This run uses the ASAP7 PDK with modified .lib files. The gates' delay, capacitance and power values were changed, so the results differ from those of the original ASAP7. The other PDK files (.lef, .gds, wire RC) are unchanged.

==> src/rtl/alu_issue_ctrl_pkg.sv <==
// =============================================================================
// Module      : alu_issue_ctrl_pkg
// Description : Shared constants, instruction field layout, FSM states and
//               decode helpers for the ALU issue controller.
// Revision    : 1.0 - initial release
// =============================================================================
`default_nettype none

package alu_issue_ctrl_pkg;

    localparam int REG_FILE_WIDTH = 32;

    localparam int c_instr_w = 32;
    localparam int c_op_w    = 4;
    localparam int c_reg_w   = 5;

    localparam int c_op_lsb = 28;
    localparam int c_rd_lsb = 23;
    localparam int c_ra_lsb = 18;
    localparam int c_rb_lsb = 13;

    localparam logic [c_op_w-1:0] ALU_OP_ADD = 4'b0000;
    localparam logic [c_op_w-1:0] ALU_OP_SUB = 4'b0001;

    typedef enum logic [0:0] {
        ST_RUN  = 1'b0,
        ST_HALT = 1'b1
    } state_t;

    typedef struct packed {
        logic [c_op_w-1:0]  op;
        logic [c_reg_w-1:0] rd;
        logic [c_reg_w-1:0] ra;
        logic [c_reg_w-1:0] rb;
    } dec_t;

    // Takes only the meaningful upper slice; bits below rb are don't-care.
    function automatic dec_t decode(input logic [c_instr_w-1:c_rb_lsb] hi);
        dec_t d;
        d.op = hi[c_op_lsb +: c_op_w];
        d.rd = hi[c_rd_lsb +: c_reg_w];
        d.ra = hi[c_ra_lsb +: c_reg_w];
        d.rb = hi[c_rb_lsb +: c_reg_w];
        return d;
    endfunction

    function automatic logic is_alu_op(input logic [c_op_w-1:0] op);
        return (op == ALU_OP_ADD) || (op == ALU_OP_SUB);
    endfunction

endpackage

`default_nettype wire

==> src/rtl/alu_issue_ctrl_if.sv <==
// =============================================================================
// Module      : alu_issue_ctrl_if
// Description : Instruction, ALU and writeback signals of the issue controller.
// Revision    : 1.0 - initial release
// =============================================================================
`default_nettype none

interface alu_issue_ctrl_if
    import alu_issue_ctrl_pkg::*;
#(
    parameter int DATA_W = REG_FILE_WIDTH
);
    logic [c_instr_w-1:0] instr;
    logic                 instr_valid;
    logic                 instr_ready;
    logic [c_op_w-1:0]    alu_op;
    logic [DATA_W-1:0]    alu_a;
    logic [DATA_W-1:0]    alu_b;
    logic [DATA_W-1:0]    alu_result;
    logic                 alu_zero;
    logic                 wb_valid;
    logic [c_reg_w-1:0]   wb_rd;
    logic [DATA_W-1:0]    wb_data;
    logic                 zero_flag;
    logic                 err;

    modport master (
        input  instr, instr_valid, alu_result, alu_zero,
        output instr_ready, alu_op, alu_a, alu_b,
               wb_valid, wb_rd, wb_data, zero_flag, err
    );

    modport slave (
        output instr, instr_valid, alu_result, alu_zero,
        input  instr_ready, alu_op, alu_a, alu_b,
               wb_valid, wb_rd, wb_data, zero_flag, err
    );

endinterface

`default_nettype wire

==> src/rtl/alu_issue_ctrl_regfile.sv <==
// =============================================================================
// Module      : alu_issue_ctrl_regfile
// Description : NUM_REGS x DATA_W register file, two async read ports, one
//               sync write port, r0 hardwired to zero, sync reset clear.
// Revision    : 1.0 - initial release
// =============================================================================
`default_nettype none

module alu_issue_ctrl_regfile #(
    parameter int DATA_W   = 32,
    parameter int NUM_REGS = 32,
    parameter int ADDR_W   = $clog2(NUM_REGS)
) (
    input  logic              clk,
    input  logic              reset,
    input  logic [ADDR_W-1:0] i_ra_addr,
    output logic [DATA_W-1:0] o_ra_data,
    input  logic [ADDR_W-1:0] i_rb_addr,
    output logic [DATA_W-1:0] o_rb_data,
    input  logic              i_we,
    input  logic [ADDR_W-1:0] i_wa,
    input  logic [DATA_W-1:0] i_wd
);

    logic [DATA_W-1:0] r_mem [NUM_REGS];

    always_ff @(posedge clk) begin
        if (reset) begin
            for (int i = 0; i < NUM_REGS; i++) begin
                r_mem[i] <= '0;
            end
        end else if (i_we && (i_wa != '0)) begin
            r_mem[i_wa] <= i_wd;
        end
    end

    assign o_ra_data = (i_ra_addr == '0) ? '0 : r_mem[i_ra_addr];
    assign o_rb_data = (i_rb_addr == '0) ? '0 : r_mem[i_rb_addr];

endmodule

`default_nettype wire

==> src/rtl/alu_issue_ctrl.sv <==
// =============================================================================
// Module      : alu_issue_ctrl
// Description : Issue/execute/writeback controller driving an external
//               combinational ALU. Optional macro ALU_FWD_EN selects operand
//               forwarding; otherwise a RAW interlock stalls issue.
// Revision    : 1.0 - initial release
// =============================================================================
`default_nettype none

module alu_issue_ctrl
    import alu_issue_ctrl_pkg::*;
#(
    parameter int DATA_W   = REG_FILE_WIDTH,
    parameter int NUM_REGS = 32
) (
    input  logic             clk,
    input  logic             reset,
    alu_issue_ctrl_if.master bus
);

    localparam int c_aw = $clog2(NUM_REGS);

    state_t              r_state;
    state_t              w_state_nxt;
    dec_t                w_dec;
    logic                w_legal;
    logic                w_hazard;
    logic                w_ready;
    logic                w_err;
    logic                w_accept;
    logic [DATA_W-1:0]   w_rf_a;
    logic [DATA_W-1:0]   w_rf_b;
    logic [DATA_W-1:0]   w_opa;
    logic [DATA_W-1:0]   w_opb;
    logic                w_unused_bits;

    logic                r_idex_valid;
    logic [c_op_w-1:0]   r_idex_op;
    logic [c_reg_w-1:0]  r_idex_rd;
    logic [DATA_W-1:0]   r_idex_a;
    logic [DATA_W-1:0]   r_idex_b;

    logic                r_exwb_valid;
    logic [c_reg_w-1:0]  r_exwb_rd;
    logic [DATA_W-1:0]   r_exwb_data;
    logic                r_exwb_zero;
    logic                r_zero_flag;

    assign w_dec         = decode(bus.instr[c_instr_w-1:c_rb_lsb]);
    assign w_legal       = is_alu_op(w_dec.op);
    assign w_unused_bits = ^bus.instr[c_rb_lsb-1:0];

    alu_issue_ctrl_regfile #(
        .DATA_W   (DATA_W),
        .NUM_REGS (NUM_REGS)
    ) u_regfile (
        .clk       (clk),
        .reset     (reset),
        .i_ra_addr (w_dec.ra[c_aw-1:0]),
        .o_ra_data (w_rf_a),
        .i_rb_addr (w_dec.rb[c_aw-1:0]),
        .o_rb_data (w_rf_b),
        .i_we      (r_exwb_valid),
        .i_wa      (r_exwb_rd[c_aw-1:0]),
        .i_wd      (r_exwb_data)
    );

`ifdef ALU_FWD_EN
    assign w_hazard = 1'b0;

    // Older (WB) source first so the newer EX source overrides it.
    always_comb begin
        w_opa = w_rf_a;
        w_opb = w_rf_b;
        if ((w_dec.ra != '0) && r_exwb_valid && (r_exwb_rd == w_dec.ra)) begin
            w_opa = r_exwb_data;
        end
        if ((w_dec.ra != '0) && r_idex_valid && (r_idex_rd == w_dec.ra)) begin
            w_opa = bus.alu_result;
        end
        if ((w_dec.rb != '0) && r_exwb_valid && (r_exwb_rd == w_dec.rb)) begin
            w_opb = r_exwb_data;
        end
        if ((w_dec.rb != '0) && r_idex_valid && (r_idex_rd == w_dec.rb)) begin
            w_opb = bus.alu_result;
        end
    end
`else
    assign w_opa = w_rf_a;
    assign w_opb = w_rf_b;

    // Hold issue until every in-flight producer of ra/rb has reached the file.
    assign w_hazard =
        ((w_dec.ra != '0) &&
         ((r_idex_valid && (r_idex_rd == w_dec.ra)) ||
          (r_exwb_valid && (r_exwb_rd == w_dec.ra)))) ||
        ((w_dec.rb != '0) &&
         ((r_idex_valid && (r_idex_rd == w_dec.rb)) ||
          (r_exwb_valid && (r_exwb_rd == w_dec.rb))));
`endif

    assign w_accept = bus.instr_valid & w_ready;

    always_ff @(posedge clk) begin
        if (reset) begin
            r_state <= ST_RUN;
        end else begin
            r_state <= w_state_nxt;
        end
    end

    always_comb begin
        w_state_nxt = r_state;
        w_ready     = 1'b0;
        w_err       = 1'b0;
        case (r_state)
            ST_RUN: begin
                w_ready = ~w_hazard;
                if (bus.instr_valid && !w_hazard && !w_legal) begin
                    w_state_nxt = ST_HALT;
                end
            end
            ST_HALT: begin
                w_err = 1'b1;
            end
            default: begin
                w_state_nxt = ST_RUN;
            end
        endcase
    end

    always_ff @(posedge clk) begin
        if (reset) begin
            r_idex_valid <= 1'b0;
            r_idex_op    <= '0;
            r_idex_rd    <= '0;
            r_idex_a     <= '0;
            r_idex_b     <= '0;
            r_exwb_valid <= 1'b0;
            r_exwb_rd    <= '0;
            r_exwb_data  <= '0;
            r_exwb_zero  <= 1'b0;
            r_zero_flag  <= 1'b0;
        end else begin
            // An illegal op never enters ID/EX; operands keep their last value.
            r_idex_valid <= w_accept & w_legal;
            if (w_accept && w_legal) begin
                r_idex_op <= w_dec.op;
                r_idex_rd <= w_dec.rd;
                r_idex_a  <= w_opa;
                r_idex_b  <= w_opb;
            end
            r_exwb_valid <= r_idex_valid;
            if (r_idex_valid) begin
                r_exwb_rd   <= r_idex_rd;
                r_exwb_data <= bus.alu_result;
                r_exwb_zero <= bus.alu_zero;
            end
            if (r_exwb_valid) begin
                r_zero_flag <= r_exwb_zero;
            end
        end
    end

    assign bus.instr_ready = w_ready;
    assign bus.alu_op      = r_idex_valid ? r_idex_op : '0;
    assign bus.alu_a       = r_idex_a;
    assign bus.alu_b       = r_idex_b;
    assign bus.wb_valid    = r_exwb_valid;
    assign bus.wb_rd       = r_exwb_rd;
    assign bus.wb_data     = r_exwb_data;
    assign bus.zero_flag   = r_zero_flag;
    assign bus.err         = w_err;

endmodule

`default_nettype wire

==> src/flat_wrapper.sv <==
// flat-port wrapper written by rule: the top's interface ports become plain ports
module alu_issue_ctrl_flat import alu_issue_ctrl_pkg::*;
#(
    parameter int DATA_W   = REG_FILE_WIDTH,
    parameter int NUM_REGS = 32
)
  (clk, reset, bus_instr, bus_instr_valid, bus_alu_result, bus_alu_zero, bus_instr_ready, bus_alu_op, bus_alu_a, bus_alu_b, bus_wb_valid, bus_wb_rd, bus_wb_data, bus_zero_flag, bus_err);
  alu_issue_ctrl_if #(.DATA_W(DATA_W)) bus_i ();
  input  logic clk;
  input  logic reset;
  input wire logic [$bits(bus_i.instr)-1:0] bus_instr;
  input wire logic [$bits(bus_i.instr_valid)-1:0] bus_instr_valid;
  input wire logic [$bits(bus_i.alu_result)-1:0] bus_alu_result;
  input wire logic [$bits(bus_i.alu_zero)-1:0] bus_alu_zero;
  output wire logic [$bits(bus_i.instr_ready)-1:0] bus_instr_ready;
  output wire logic [$bits(bus_i.alu_op)-1:0] bus_alu_op;
  output wire logic [$bits(bus_i.alu_a)-1:0] bus_alu_a;
  output wire logic [$bits(bus_i.alu_b)-1:0] bus_alu_b;
  output wire logic [$bits(bus_i.wb_valid)-1:0] bus_wb_valid;
  output wire logic [$bits(bus_i.wb_rd)-1:0] bus_wb_rd;
  output wire logic [$bits(bus_i.wb_data)-1:0] bus_wb_data;
  output wire logic [$bits(bus_i.zero_flag)-1:0] bus_zero_flag;
  output wire logic [$bits(bus_i.err)-1:0] bus_err;
  assign bus_i.instr = bus_instr;
  assign bus_i.instr_valid = bus_instr_valid;
  assign bus_i.alu_result = bus_alu_result;
  assign bus_i.alu_zero = bus_alu_zero;
  assign bus_instr_ready = bus_i.instr_ready;
  assign bus_alu_op = bus_i.alu_op;
  assign bus_alu_a = bus_i.alu_a;
  assign bus_alu_b = bus_i.alu_b;
  assign bus_wb_valid = bus_i.wb_valid;
  assign bus_wb_rd = bus_i.wb_rd;
  assign bus_wb_data = bus_i.wb_data;
  assign bus_zero_flag = bus_i.zero_flag;
  assign bus_err = bus_i.err;
  alu_issue_ctrl #(.DATA_W(DATA_W), .NUM_REGS(NUM_REGS)) u_core (.clk(clk), .reset(reset), .bus(bus_i));
endmodule
==> config.mk <==
export PLATFORM = asap7
export DESIGN_NAME = alu_issue_ctrl_flat
export DESIGN_NICKNAME = d
export VERILOG_FILES = /design/src/rtl/alu_issue_ctrl_pkg.sv /design/src/rtl/alu_issue_ctrl_if.sv /design/src/rtl/alu_issue_ctrl_regfile.sv /design/src/rtl/alu_issue_ctrl.sv /design/src/flat_wrapper.sv
export SDC_FILE = /design/constraint.sdc
export NUM_CORES = 2
export LEC_CHECK = 0
export BC_NLDM_LIB_FILES = /design/modified/asap7sc7p5t_AO_RVT_FF_nldm_211120.lib /design/modified/asap7sc7p5t_INVBUF_RVT_FF_nldm_220122.lib /design/modified/asap7sc7p5t_OA_RVT_FF_nldm_211120.lib /design/modified/asap7sc7p5t_SIMPLE_RVT_FF_nldm_211120.lib /design/modified/asap7sc7p5t_SEQ_RVT_FF_nldm_220123.lib
export BUFFER_PORTS_ARGS = -buffer_cell BUFx2_ASAP7_75t_R
export CORE_MARGIN = 1
export CORE_UTILIZATION = 45
export CORNER = BC
export CTS_CLUSTER_SIZE = 20
export DETAILED_ROUTE_END_ITERATION = 10
export PLACE_DENSITY = 0.61
export SLEW_MARGIN = 20
export SYNTH_ARGS = -nofsm -noshare
export SYNTH_HDL_FRONTEND = slang
export SYNTH_SLANG_ARGS = --single-unit
==> constraint.sdc <==
# times in ps, capacitances in fF
create_clock -name clk -period 520 [get_ports clk]
set_clock_uncertainty 15 [all_clocks]
set_input_delay 104 -clock clk [delete_from_list [all_inputs] [get_ports clk]]
set_output_delay 104 -clock clk [all_outputs]
set_load 2 [all_outputs]
==> asap7_excerpts/config.mk <==
# From asap7/config.mk (excerpt)
# The design's config.mk overrides what is set with ?=.
export DONT_USE_CELLS          = *x1p*_ASAP7* *xp*_ASAP7*
export DONT_USE_CELLS          += SDF* ICG*
export PLACE_DENSITY ?= 0.60
export MIN_ROUTING_LAYER       ?= M2
export MIN_CLK_ROUTING_LAYER   ?= M4
export MAX_ROUTING_LAYER       ?= M7
==> asap7_excerpts/tech.lef <==
# From asap7/lef/asap7_tech_1x_201209.lef (excerpt)
LAYER M1
  TYPE ROUTING ;
  DIRECTION VERTICAL ;
  PITCH 0.036 ;
  WIDTH 0.018 ;
END M1
LAYER M2
  TYPE ROUTING ;
  DIRECTION HORIZONTAL ;
  WIDTH 0.018 ;
  PITCH 0.045 0.036 ;
END M2
LAYER M3
  TYPE ROUTING ;
  DIRECTION VERTICAL ;
  PITCH 0.036 ;
  WIDTH 0.018 ;
END M3
LAYER M4
  TYPE ROUTING ;
  DIRECTION HORIZONTAL ;
  PITCH 0.048 ;
  WIDTH 0.024 ;
END M4
LAYER M5
  TYPE ROUTING ;
  DIRECTION VERTICAL ;
  PITCH 0.048 ;
  WIDTH 0.024 ;
END M5
LAYER M6
  TYPE ROUTING ;
  DIRECTION HORIZONTAL ;
  PITCH 0.064 ;
  WIDTH 0.032 ;
END M6
LAYER M7
  TYPE ROUTING ;
  DIRECTION VERTICAL ;
  PITCH 0.064 ;
  WIDTH 0.032 ;
  TYPE ROUTING ;
  DIRECTION VERTICAL ;
END M7
# From asap7/lef/asap7sc7p5t_28_R_1x_220121a.lef (excerpt)
SITE asap7sc7p5t
  CLASS CORE ;
  SIZE 0.054 BY 0.270 ;
END asap7sc7p5t
==> asap7_excerpts/setRC.tcl <==
# From asap7/setRC.tcl (excerpt)
# Resistance in kohm and capacitance in fF, per um of wire. Final timing uses extracted values instead.
set_layer_rc -layer M2 -resistance 4.62311E-02 -capacitance 1.84542E-01
set_layer_rc -layer M3 -resistance 3.63251E-02 -capacitance 1.53955E-01
set_layer_rc -layer M4 -resistance 2.03083E-02 -capacitance 1.89434E-01
set_layer_rc -layer M5 -resistance 1.93005E-02 -capacitance 1.71593E-01
set_layer_rc -layer M6 -resistance 1.18619E-02 -capacitance 1.76146E-01
set_layer_rc -layer M7 -resistance 1.25311E-02 -capacitance 1.47030E-01
set_wire_rc -signal -resistance 3.23151E-02 -capacitance 1.73323E-01
set_wire_rc -clock -resistance 5.13971E-02 -capacitance 1.44549E-01
==> asap7_excerpts/modified/cells.lib <==
/* modified .lib (not the original values) */
/* Excerpt of the modified library that the flow read. It holds, for a selection of cell families,
   the type with the most instances after synthesis. It also covers part of the worst setup path
   after synthesis. Some of that path's arcs have their delay table, with only the index points near
   the path's slews and loads. Further tables are examples, with their first few index points only.
   Units and nominal conditions, the same in each file, are given once. Everything else is left out.
   */
/* /design/modified/asap7sc7p5t_AO_RVT_FF_nldm_211120.lib (modified) */
library (asap7sc7p5t_AO_RVT_FF_nldm_211120) {
  delay_model : table_lookup;
  capacitive_load_unit (1,ff);
  leakage_power_unit : "1pW";
  time_unit : "1ps";
  voltage_unit : "1V";
  nom_voltage : 0.77;
  lu_table_template (delay_template_7x7_x1) {
    variable_1 : input_net_transition;
    variable_2 : total_output_net_capacitance;
  }
  cell (AO21x1_ASAP7_75t_R) {
    area : 0.08748;
    leakage_power () {
      value : 50.8494;
    }
    pin (Y) {
      direction : output;
      function : "(A1 * A2) + (B)";
      timing () {
        related_pin : "A1";
        timing_sense : positive_unate;
        timing_type : combinational;
        cell_rise (delay_template_7x7_x1) {
          index_1 ("5, 10, 20");
          index_2 ("0.72, 1.44");
          values ( \
            "7.26024, 8.5996", \
            "7.7772, 9.11875", \
            "8.63312, 9.9992" \
          );
        }
      }
    }
    pin (A1) {
      direction : input;
      capacitance : 0.75641;
      rise_capacitance : 0.75641;
      fall_capacitance : 0.746148;
    }
    pin (A2) {
      direction : input;
      capacitance : 0.773691;
      rise_capacitance : 0.773691;
      fall_capacitance : 0.773481;
    }
    pin (B) {
      direction : input;
      capacitance : 0.774045;
      rise_capacitance : 0.764718;
      fall_capacitance : 0.774045;
    }
  }
}
/* /design/modified/asap7sc7p5t_INVBUF_RVT_FF_nldm_220122.lib (modified) */
library (asap7sc7p5t_INVBUF_RVT_FF_nldm_211120) {
  lu_table_template (delay_template_7x7_x1) {
    variable_1 : input_net_transition;
    variable_2 : total_output_net_capacitance;
  }
  cell (BUFx2_ASAP7_75t_R) {
    area : 0.0729;
    leakage_power () {
      value : 51.3174;
    }
    pin (Y) {
      direction : output;
      function : "A";
    }
    pin (A) {
      direction : input;
      capacitance : 0.571272;
      rise_capacitance : 0.571272;
      fall_capacitance : 0.570939;
    }
  }
  cell (BUFx3_ASAP7_75t_R) {
    area : 0.08748;
    pin (Y) {
      direction : output;
      function : "A";
      timing () {
        related_pin : "A";
        timing_sense : positive_unate;
        timing_type : combinational;
        cell_fall (delay_template_7x7_x1) {
          index_1 ("5, 10, 20");
          index_2 ("1.44, 2.88, 5.76");
          values ( \
            "7.06167, 7.99571, 9.57122", \
            "7.99774, 8.93246, 10.504", \
            "9.78663, 10.7192, 12.2937" \
          );
        }
      }
    }
    pin (A) {
      direction : input;
      capacitance : 0.686578;
      rise_capacitance : 0.686432;
      fall_capacitance : 0.686578;
    }
  }
  cell (INVx1_ASAP7_75t_R) {
    area : 0.04374;
    leakage_power () {
      value : 24.7883;
    }
    pin (Y) {
      direction : output;
      function : "!A";
      timing () {
        related_pin : "A";
        timing_sense : negative_unate;
        timing_type : combinational;
        cell_rise (delay_template_7x7_x1) {
          index_1 ("5, 10");
          index_2 ("0.72, 1.44");
          values ( \
            "4.53029, 6.25288", \
            "5.8195, 7.71972" \
          );
        }
      }
    }
    pin (A) {
      direction : input;
      capacitance : 0.779436;
      rise_capacitance : 0.779393;
      fall_capacitance : 0.779436;
    }
  }
}
/* /design/modified/asap7sc7p5t_OA_RVT_FF_nldm_211120.lib (modified) */
library (asap7sc7p5t_OA_RVT_FF_nldm_211120) {
  lu_table_template (delay_template_7x7_x1) {
    variable_1 : input_net_transition;
    variable_2 : total_output_net_capacitance;
  }
  power_lut_template (power_template_7x7_x1) {
    variable_1 : input_transition_time;
    variable_2 : total_output_net_capacitance;
  }
  cell (OAI21x1_ASAP7_75t_R) {
    area : 0.11664;
    leakage_power () {
      value : 66.8495;
    }
    pin (Y) {
      direction : output;
      function : "(!A1 * !A2) + (!B)";
      timing () {
        related_pin : "A1";
        timing_sense : negative_unate;
        timing_type : combinational;
        cell_rise (delay_template_7x7_x1) {
          index_1 ("5, 10, 20");
          index_2 ("0.72, 1.44");
          values ( \
            "6.86169, 8.58604", \
            "8.21657, 9.91386", \
            "10.4777, 12.5771" \
          );
        }
      }
      internal_power () {
        related_pin : "B";
        when : "(!A1 * A2)";
        rise_power (power_template_7x7_x1) {
          index_1 ("5, 10");
          index_2 ("0.72, 1.44, 2.88");
          values ( \
            "0.340732, 0.34732, 0.356483", \
            "0.332838, 0.336814, 0.345214" \
          );
        }
      }
    }
    pin (A1) {
      direction : input;
      capacitance : 1.49944;
      rise_capacitance : 1.49944;
      fall_capacitance : 1.48215;
    }
    pin (A2) {
      direction : input;
      capacitance : 1.30549;
      rise_capacitance : 1.30391;
      fall_capacitance : 1.30549;
    }
    pin (B) {
      direction : input;
      capacitance : 1.66846;
      rise_capacitance : 1.66771;
      fall_capacitance : 1.66846;
    }
  }
}
/* /design/modified/asap7sc7p5t_SIMPLE_RVT_FF_nldm_211120.lib (modified) */
library (asap7sc7p5t_SIMPLE_RVT_FF_nldm_250407) {
  lu_table_template (delay_template_7x7) {
    variable_1 : input_net_transition;
    variable_2 : total_output_net_capacitance;
  }
  power_lut_template (power_template_7x7) {
    variable_1 : input_transition_time;
    variable_2 : total_output_net_capacitance;
  }
  cell (AND2x2_ASAP7_75t_R) {
    area : 0.08748;
    cell_leakage_power : 71.2838;
    leakage_power () {
      value : 71.2838;
    }
    pin (Y) {
      direction : output;
      function : "(A * B)";
      timing () {
        related_pin : "B";
        timing_sense : positive_unate;
        timing_type : combinational;
        cell_rise (delay_template_7x7) {
          index_1 ("10, 20, 40");
          index_2 ("1.44, 2.88");
          values ( \
            "12.1656, 14.066", \
            "14.1922, 16.0916", \
            "16.872, 18.8098" \
          );
        }
      }
    }
    pin (A) {
      direction : input;
      capacitance : 0.639046;
      rise_capacitance : 0.639046;
      fall_capacitance : 0.626287;
    }
    pin (B) {
      direction : input;
      capacitance : 0.652022;
      rise_capacitance : 0.651037;
      fall_capacitance : 0.652022;
    }
  }
  cell (AND4x2_ASAP7_75t_R) {
    area : 0.11664;
    pin (Y) {
      direction : output;
      function : "(A * B * C * D)";
      timing () {
        related_pin : "C";
        timing_sense : positive_unate;
        timing_type : combinational;
        cell_rise (delay_template_7x7) {
          index_1 ("5, 10, 20");
          index_2 ("5.76, 11.52");
          values ( \
            "26.2819, 33.1045", \
            "26.8731, 33.6977", \
            "27.9695, 34.7951" \
          );
        }
      }
    }
    pin (A) {
      direction : input;
      capacitance : 0.742238;
      rise_capacitance : 0.741018;
      fall_capacitance : 0.742238;
    }
    pin (B) {
      direction : input;
      capacitance : 0.693415;
      rise_capacitance : 0.693415;
      fall_capacitance : 0.681069;
    }
    pin (C) {
      direction : input;
      capacitance : 0.690845;
      rise_capacitance : 0.690845;
      fall_capacitance : 0.678098;
    }
    pin (D) {
      direction : input;
      capacitance : 0.710881;
      rise_capacitance : 0.710881;
      fall_capacitance : 0.697064;
    }
  }
  cell (NAND2x1_ASAP7_75t_R) {
    area : 0.08748;
    cell_leakage_power : 59.1485;
    leakage_power () {
      value : 59.1485;
    }
    pin (Y) {
      direction : output;
      function : "(!A) + (!B)";
      timing () {
        related_pin : "A";
        timing_sense : negative_unate;
        timing_type : combinational;
        cell_rise (delay_template_7x7) {
          index_1 ("5, 10");
          index_2 ("0.72, 1.44, 2.88");
          values ( \
            "6.04885, 7.61062, 10.6465", \
            "7.3273, 8.8984, 11.9549" \
          );
        }
      }
    }
    pin (A) {
      direction : input;
      capacitance : 1.29478;
      rise_capacitance : 1.29478;
      fall_capacitance : 1.25437;
    }
    pin (B) {
      direction : input;
      capacitance : 1.29666;
      rise_capacitance : 1.29473;
      fall_capacitance : 1.29666;
    }
  }
  cell (NOR2x1_ASAP7_75t_R) {
    area : 0.08748;
    cell_leakage_power : 39.9094;
    leakage_power () {
      value : 39.9094;
    }
    pin (Y) {
      direction : output;
      function : "(!A * !B)";
    }
    pin (A) {
      direction : input;
      capacitance : 1.01318;
      rise_capacitance : 0.979058;
      fall_capacitance : 1.01318;
    }
    pin (B) {
      direction : input;
      capacitance : 1.0269;
      rise_capacitance : 1.0269;
      fall_capacitance : 1.02507;
    }
  }
  cell (NOR2x2_ASAP7_75t_R) {
    area : 0.1458;
    pin (Y) {
      direction : output;
      function : "(!A * !B)";
      timing () {
        related_pin : "B";
        timing_sense : negative_unate;
        timing_type : combinational;
        cell_rise (delay_template_7x7) {
          index_1 ("10, 20");
          index_2 ("2.88, 5.76");
          values ( \
            "6.03509, 8.44458", \
            "7.584, 10.4202" \
          );
        }
      }
    }
    pin (A) {
      direction : input;
      capacitance : 1.96073;
      rise_capacitance : 1.89607;
      fall_capacitance : 1.96073;
    }
    pin (B) {
      direction : input;
      capacitance : 2.07072;
      rise_capacitance : 2.07072;
      fall_capacitance : 2.06679;
    }
  }
  cell (OR3x1_ASAP7_75t_R) {
    area : 0.08748;
    cell_leakage_power : 48.0524;
    leakage_power () {
      value : 48.0524;
    }
    pin (Y) {
      direction : output;
      function : "(A) + (B) + (C)";
      internal_power () {
        related_pin : "C";
        rise_power (power_template_7x7) {
          index_1 ("5, 10, 20");
          index_2 ("0.72, 1.44");
          values ( \
            "0.219316, 0.226493", \
            "0.213856, 0.219563", \
            "0.208734, 0.213838" \
          );
        }
      }
    }
    pin (A) {
      direction : input;
      capacitance : 0.634084;
      rise_capacitance : 0.634084;
      fall_capacitance : 0.632893;
    }
    pin (B) {
      direction : input;
      capacitance : 0.594791;
      rise_capacitance : 0.583416;
      fall_capacitance : 0.594791;
    }
    pin (C) {
      direction : input;
      capacitance : 0.62688;
      rise_capacitance : 0.614168;
      fall_capacitance : 0.62688;
    }
  }
  cell (OR4x1_ASAP7_75t_R) {
    area : 0.10206;
    pin (Y) {
      direction : output;
      function : "(A) + (B) + (C) + (D)";
      timing () {
        related_pin : "B";
        timing_sense : positive_unate;
        timing_type : combinational;
        cell_rise (delay_template_7x7) {
          index_1 ("10, 20");
          index_2 ("0.72, 1.44");
          values ( \
            "9.41663, 11.0432", \
            "11.1315, 12.7806" \
          );
        }
      }
      timing () {
        related_pin : "C";
        timing_sense : positive_unate;
        timing_type : combinational;
        cell_fall (delay_template_7x7) {
          index_1 ("5, 10, 20");
          index_2 ("2.88, 5.76");
          values ( \
            "25.4263, 31.6042", \
            "26.1169, 32.2962", \
            "27.4926, 33.6741" \
          );
        }
      }
    }
    pin (A) {
      direction : input;
      capacitance : 0.637222;
      rise_capacitance : 0.637222;
      fall_capacitance : 0.635719;
    }
    pin (B) {
      direction : input;
      capacitance : 0.595236;
      rise_capacitance : 0.58408;
      fall_capacitance : 0.595236;
    }
    pin (C) {
      direction : input;
      capacitance : 0.593964;
      rise_capacitance : 0.581676;
      fall_capacitance : 0.593964;
    }
    pin (D) {
      direction : input;
      capacitance : 0.61153;
      rise_capacitance : 0.59817;
      fall_capacitance : 0.61153;
    }
  }
  cell (XNOR2x2_ASAP7_75t_R) {
    area : 0.16038;
    cell_leakage_power : 115.774;
    leakage_power () {
      value : 115.774;
    }
    pin (Y) {
      direction : output;
      function : "(A * B) + (!A * !B)";
      timing () {
        related_pin : "A";
        timing_sense : non_unate;
        timing_type : combinational;
        cell_rise (delay_template_7x7) {
          index_1 ("5, 10");
          index_2 ("1.44, 2.88");
          values ( \
            "16.1735, 17.9421", \
            "17.0747, 18.8475" \
          );
        }
      }
    }
    pin (A) {
      direction : input;
      capacitance : 1.16882;
      rise_capacitance : 1.1619;
      fall_capacitance : 1.16882;
    }
    pin (B) {
      direction : input;
      capacitance : 1.09549;
      rise_capacitance : 1.09549;
      fall_capacitance : 0.991674;
    }
  }
}
/* /design/modified/asap7sc7p5t_SEQ_RVT_FF_nldm_220123.lib (modified) */
library (asap7sc7p5t_SEQ_RVT_FF_nldm_220123) {
  lu_table_template (delay_template_7x7) {
    variable_1 : input_net_transition;
    variable_2 : total_output_net_capacitance;
  }
  power_lut_template (passive_power_template_7x1) {
    variable_1 : input_transition_time;
  }
  cell (DFFHQNx1_ASAP7_75t_R) {
    area : 0.2916;
    leakage_power () {
      value : 90.4188;
    }
    pin (QN) {
      direction : output;
      function : "IQN";
      timing () {
        related_pin : "CLK";
        timing_sense : non_unate;
        timing_type : rising_edge;
        cell_rise (delay_template_7x7) {
          index_1 ("5, 10");
          index_2 ("0.72, 1.44, 2.88");
          values ( \
            "21.9407, 24.106, 27.6464", \
            "22.9631, 25.1025, 28.6469" \
          );
        }
      }
    }
    pin (CLK) {
      direction : input;
      capacitance : 0.683833;
      rise_capacitance : 0.677858;
      fall_capacitance : 0.683833;
      internal_power () {
        when : "(!D * !QN)";
        fall_power (passive_power_template_7x1) {
          index_1 ("5, 10");
          values ( \
            "0.496358, 0.492351" \
          );
        }
      }
    }
    pin (D) {
      direction : input;
      capacitance : 0.813968;
      rise_capacitance : 0.813968;
      fall_capacitance : 0.811225;
    }
    ff (IQN,IQNN) {
      clocked_on : "CLK";
      next_state : "!D";
    }
  }
}
The following results are with the modified .lib, not the original.
**The excerpt's cells in the synthesized netlist**

Instances and area:

| cell | number | area (um2) |
|---|---|---|
| OR3x1 | 1251 | 109.437 |
| DFFHQNx1 | 1107 | 322.801 |
| OAI21x1 | 1041 | 121.422 |
| BUFx2 | 834 | 60.799 |
| NAND2x1 | 670 | 58.612 |
| INVx1 | 584 | 25.544 |
| AO21x1 | 497 | 43.478 |
| AND2x2 | 362 | 31.668 |
| BUFx3 | 37 | 3.237 |
| NOR2x1 | 30 | 2.624 |
| OR4x1 | 17 | 1.735 |
| XNOR2x2 | 11 | 1.764 |
| NOR2x2 | 2 | 0.292 |
| AND4x2 | 1 | 0.117 |
| other types (26) | 1220 | 146.019 |
| all cells | 7664 | 929.548 |

**Worst setup path after synthesis, arc by arc**

No wires, ideal clock.

- Path type: input to output
- Input arrival: 104.0 ps

Arc by arc:

| cell | pins | transitions | input slew (ps) | load capacitance (fF) | cell delay (ps) |
|---|---|---|---|---|---|
| BUFx3 | A -> Y | fall -> fall | 0.0 | 5.24 | 8.4 |
| OR4x1 | C -> Y | fall -> fall | 6.9 | 3.41 | 26.8 |
| NOR2x2 | B -> Y | fall -> rise | 18.1 | 4.45 | 8.8 |
| OR4x1 | B -> Y | rise -> rise | 11.9 | 0.69 | 9.7 |
| AND4x2 | C -> Y | rise -> rise | 5.5 | 6.02 | 26.7 |
| AND2x2 | B -> Y | rise -> rise | 19.7 | 2.00 | 14.9 |

- Arrival time: 199.2 ps
- Data required time: 401.0 ps
- Path slack: 201.8 ps

The following results are with the modified .lib, not the original.
==> flow_summary.toml <==
[status]
status = "complete, but fails checks"
violations = "capacitance limit"

[sta]
finalSetupViolCount = 0
fin_crit_ps = 402
timing.hold.ws_ps = 14.9
slew_viol_final = 0
fin_crit_sh_pct = 77.4
hold_viol = 0
slew_headroom_pct = 5.52
tns_ps = 0
rsz0062_at_grt = "no"
max_freq_mhz = 2490
worst_pin_slew_ps = 302

[clocking]
postCtsSetupRepairBufs = 0
clockRootBuffer = "BUFx16f"
clkLatencyLatePin_ps = 49
cts_resized = 0
cts_buffer_depth = 3
cts_tree = "built"
cts_hold_buf = 0
htreeDepth = 3
numCtsBuffers = 68
cts_sinks = 1107
clkTransAtPathRegs_ps = 10

[worst_setup_path]
r2r_cells = 7
rr_endpoint = "u_core.bus.alu_b[0]$_SDFFE_PP0P_"
worstPathRequired_ps = 401
start_kind = "primary input"
reg2reg_from = "u_core.r_idex_valid$_SDFF_PP0_"
cp_max_fo = 38
cp-end-kind = "primary output"
crit_arrival_ps = 283
timing.reg2reg.setup_slack_ps = 215
critical_path_class = "primary input to primary output"

[min_path]
hold_end = "u_core.r_idex_op[2]$_SDFFE_PP0P_"
min_path_type = "flip-flop to flip-flop"
hp-start = "u_core.r_idex_op[2]$_SDFFE_PP0P_"
holdPathStages = 2

[cells_and_area]
postLayoutCoreUtil_pct = 45.7
drive_gt1_share_pct = 23.8
final_common_cell = "OR3x1"
area_growth_pct = 1.38
diodes = 0
final_net_count = 7240
finalNonFillerCells = 7636
final_cell_mix = "1251 x OR3x1, 1106 x DFFHQNx1, 1041 x OAI21x1"

[die]
ios = 177
die_area_um2 = 2250
die_y_um = 47.4
rows = 168
fp.coreArea_um2 = 2060
start_util_pct = 45.1
die_width_um = 47.4

[routing]
wire_per_inst_um = 4.19
drcViolationCount = 0
firstDrtPassIters = 7
drtIter0Drc = 2184
viasPerCell = 9.91
vias = 75677
totalWireLength_um = 32000
ant_nets = 0

[synthesis]
syn-instance-count = 7664
syn-num-nets = 7732
yosysWarnings = 1
syn_avg_cell_area_um2 = 0.121
synth_area_leader_cell = "DFFHQNx1"
ys.flop_type = "DFFHQNx1"
synth_top_area_share_pct = 34.7
ys_ff_latch = 1107
postSynth.asyncResetShare_pct = 0
synth.area.top_cells = "DFFHQNx1 35%, OAI21x1 13%, OR3x1 12%"
syn_area_um2 = 930
yosys.cell_types.count = 40
seq_area_frac_synth_pct = 34.7

[global_route]
grt_pass1_vias = 62032
track_usage_pct = 16.1
grt-ovfl-total = 0
grt_pass1_wl_um = 43100
grt_max_degree = 141

[pwr]
vdd_drop_max_v = 0.00353
p_per_area_nw_per_um2 = 6100
p_leak_uw = 0.413
power_uw = 5740

[place]
dp_cells = 7517
gp_congestion = 0.604
dpl.hpwl_um = 18200
port_buffers = 163

[run]
max_cap_viol_count = 1
-- logic make-up after synthesis --
logic type / count (synthesis) / share of synthesized area [%]
compound gates: 2597 / 31.8
xor+xnor: 14 / 0.246
simple gates: 2476 / 23.4
flops: 1107 / 34.7
buf+inv: 1470 / 9.88
-- area by class of cell --
class	instances	area, um2
Multi-Input combinational cell	5087	515
Tap cell	421	12.3
Sequential cell	1107	323
Inverter	586	25.8
Clock buffer	107	36.1
Clock inverter	6	0.714
Fill cell	10191	1120
Timing Repair Buffer	322	29.7
-- critical path: stages --
cell	delay, ps
BUFx3	16
INVx2	65
AO222x2	23
OR3x1	9
AND4x2	27
AND2x2	14
BUFx2	8
-- through the flow --
step / cell area, um2 / setup slack [ps]
3_5_place_dp: 904 / 117
6_report: 942 / 118
2_1_floorplan: 930 / 202
3_3_place_gp: 904 / 115
5_1_grt: 942 / 120
4_1_cts: 940 / 127
-- flip-flops by register name (all words and copies together) (netlist names), 4 cells and up --
register / cells
u_core.u_regfile.r_mem: 992
u_core.bus.alu_a: 32
u_core.bus.alu_b: 32
u_core.bus.wb_data: 32
u_core.bus.wb_rd: 5
u_core.r_idex_rd: 5
u_core.r_idex_op: 4
-- synthesized netlist by cell type, drive strengths merged, types with 3 or more instances --
library cell / number
OR3: 1251
DFFHQN: 1107
OAI21: 1041
BUF: 884
OA211: 703
NAND2: 670
INV: 586
AO21: 497
AND2: 364
OA21: 115
AND3: 92
AO221: 64
AOI22: 45
AOI221: 43
OR2: 43
NOR2: 32
AO32: 30
AO22: 25
AO33: 21
OR4: 17
XNOR2: 14
OAI22: 6
AO222: 4
AND4: 3
-- power by group --
part           internal, uW  total (uW)  switching, uW
registers              2200        2210           8.44
clock network          1210        2650           1450
logic                   312         881            569
-- metal layers --
metal | GRT usage, % | vias to the layer above | routed length [um]
M1 | - | 25699 | -
M2 | 35.5 | 42548 | 10700
M3 | 34.2 | 6701 | 15800
M4 | 3.95 | 690 | 4010
M5 | 4.50 | 23 | 1340
M6 | 0.0137 | 16 | 9
M7 | 0.281 | - | 68
-- how the worst max path moves through the flow --
| stage | start | depth (start not counted) | endpoint | slack, ps |
|---|---|---|---|---|
| 3_5_place_dp | bus_instr[19] | 8 | u_core.bus.alu_a[16]$_SDFFE_PP0P_ | 117 |
| 3_3_place_gp | bus_instr[19] | 8 | u_core.bus.alu_a[16]$_SDFFE_PP0P_ | 115 |
| 4_1_cts | bus_instr[19] | 7 | bus_instr_ready | 127 |
| 6_report | bus_instr[19] | 7 | bus_instr_ready | 118 |
| 2_1_floorplan | bus_instr[13] | 6 | bus_instr_ready | 202 |
| 5_1_grt | bus_instr[19] | 7 | bus_instr_ready | 120 |
No activity file was read; power rests on OpenSTA's default activity.
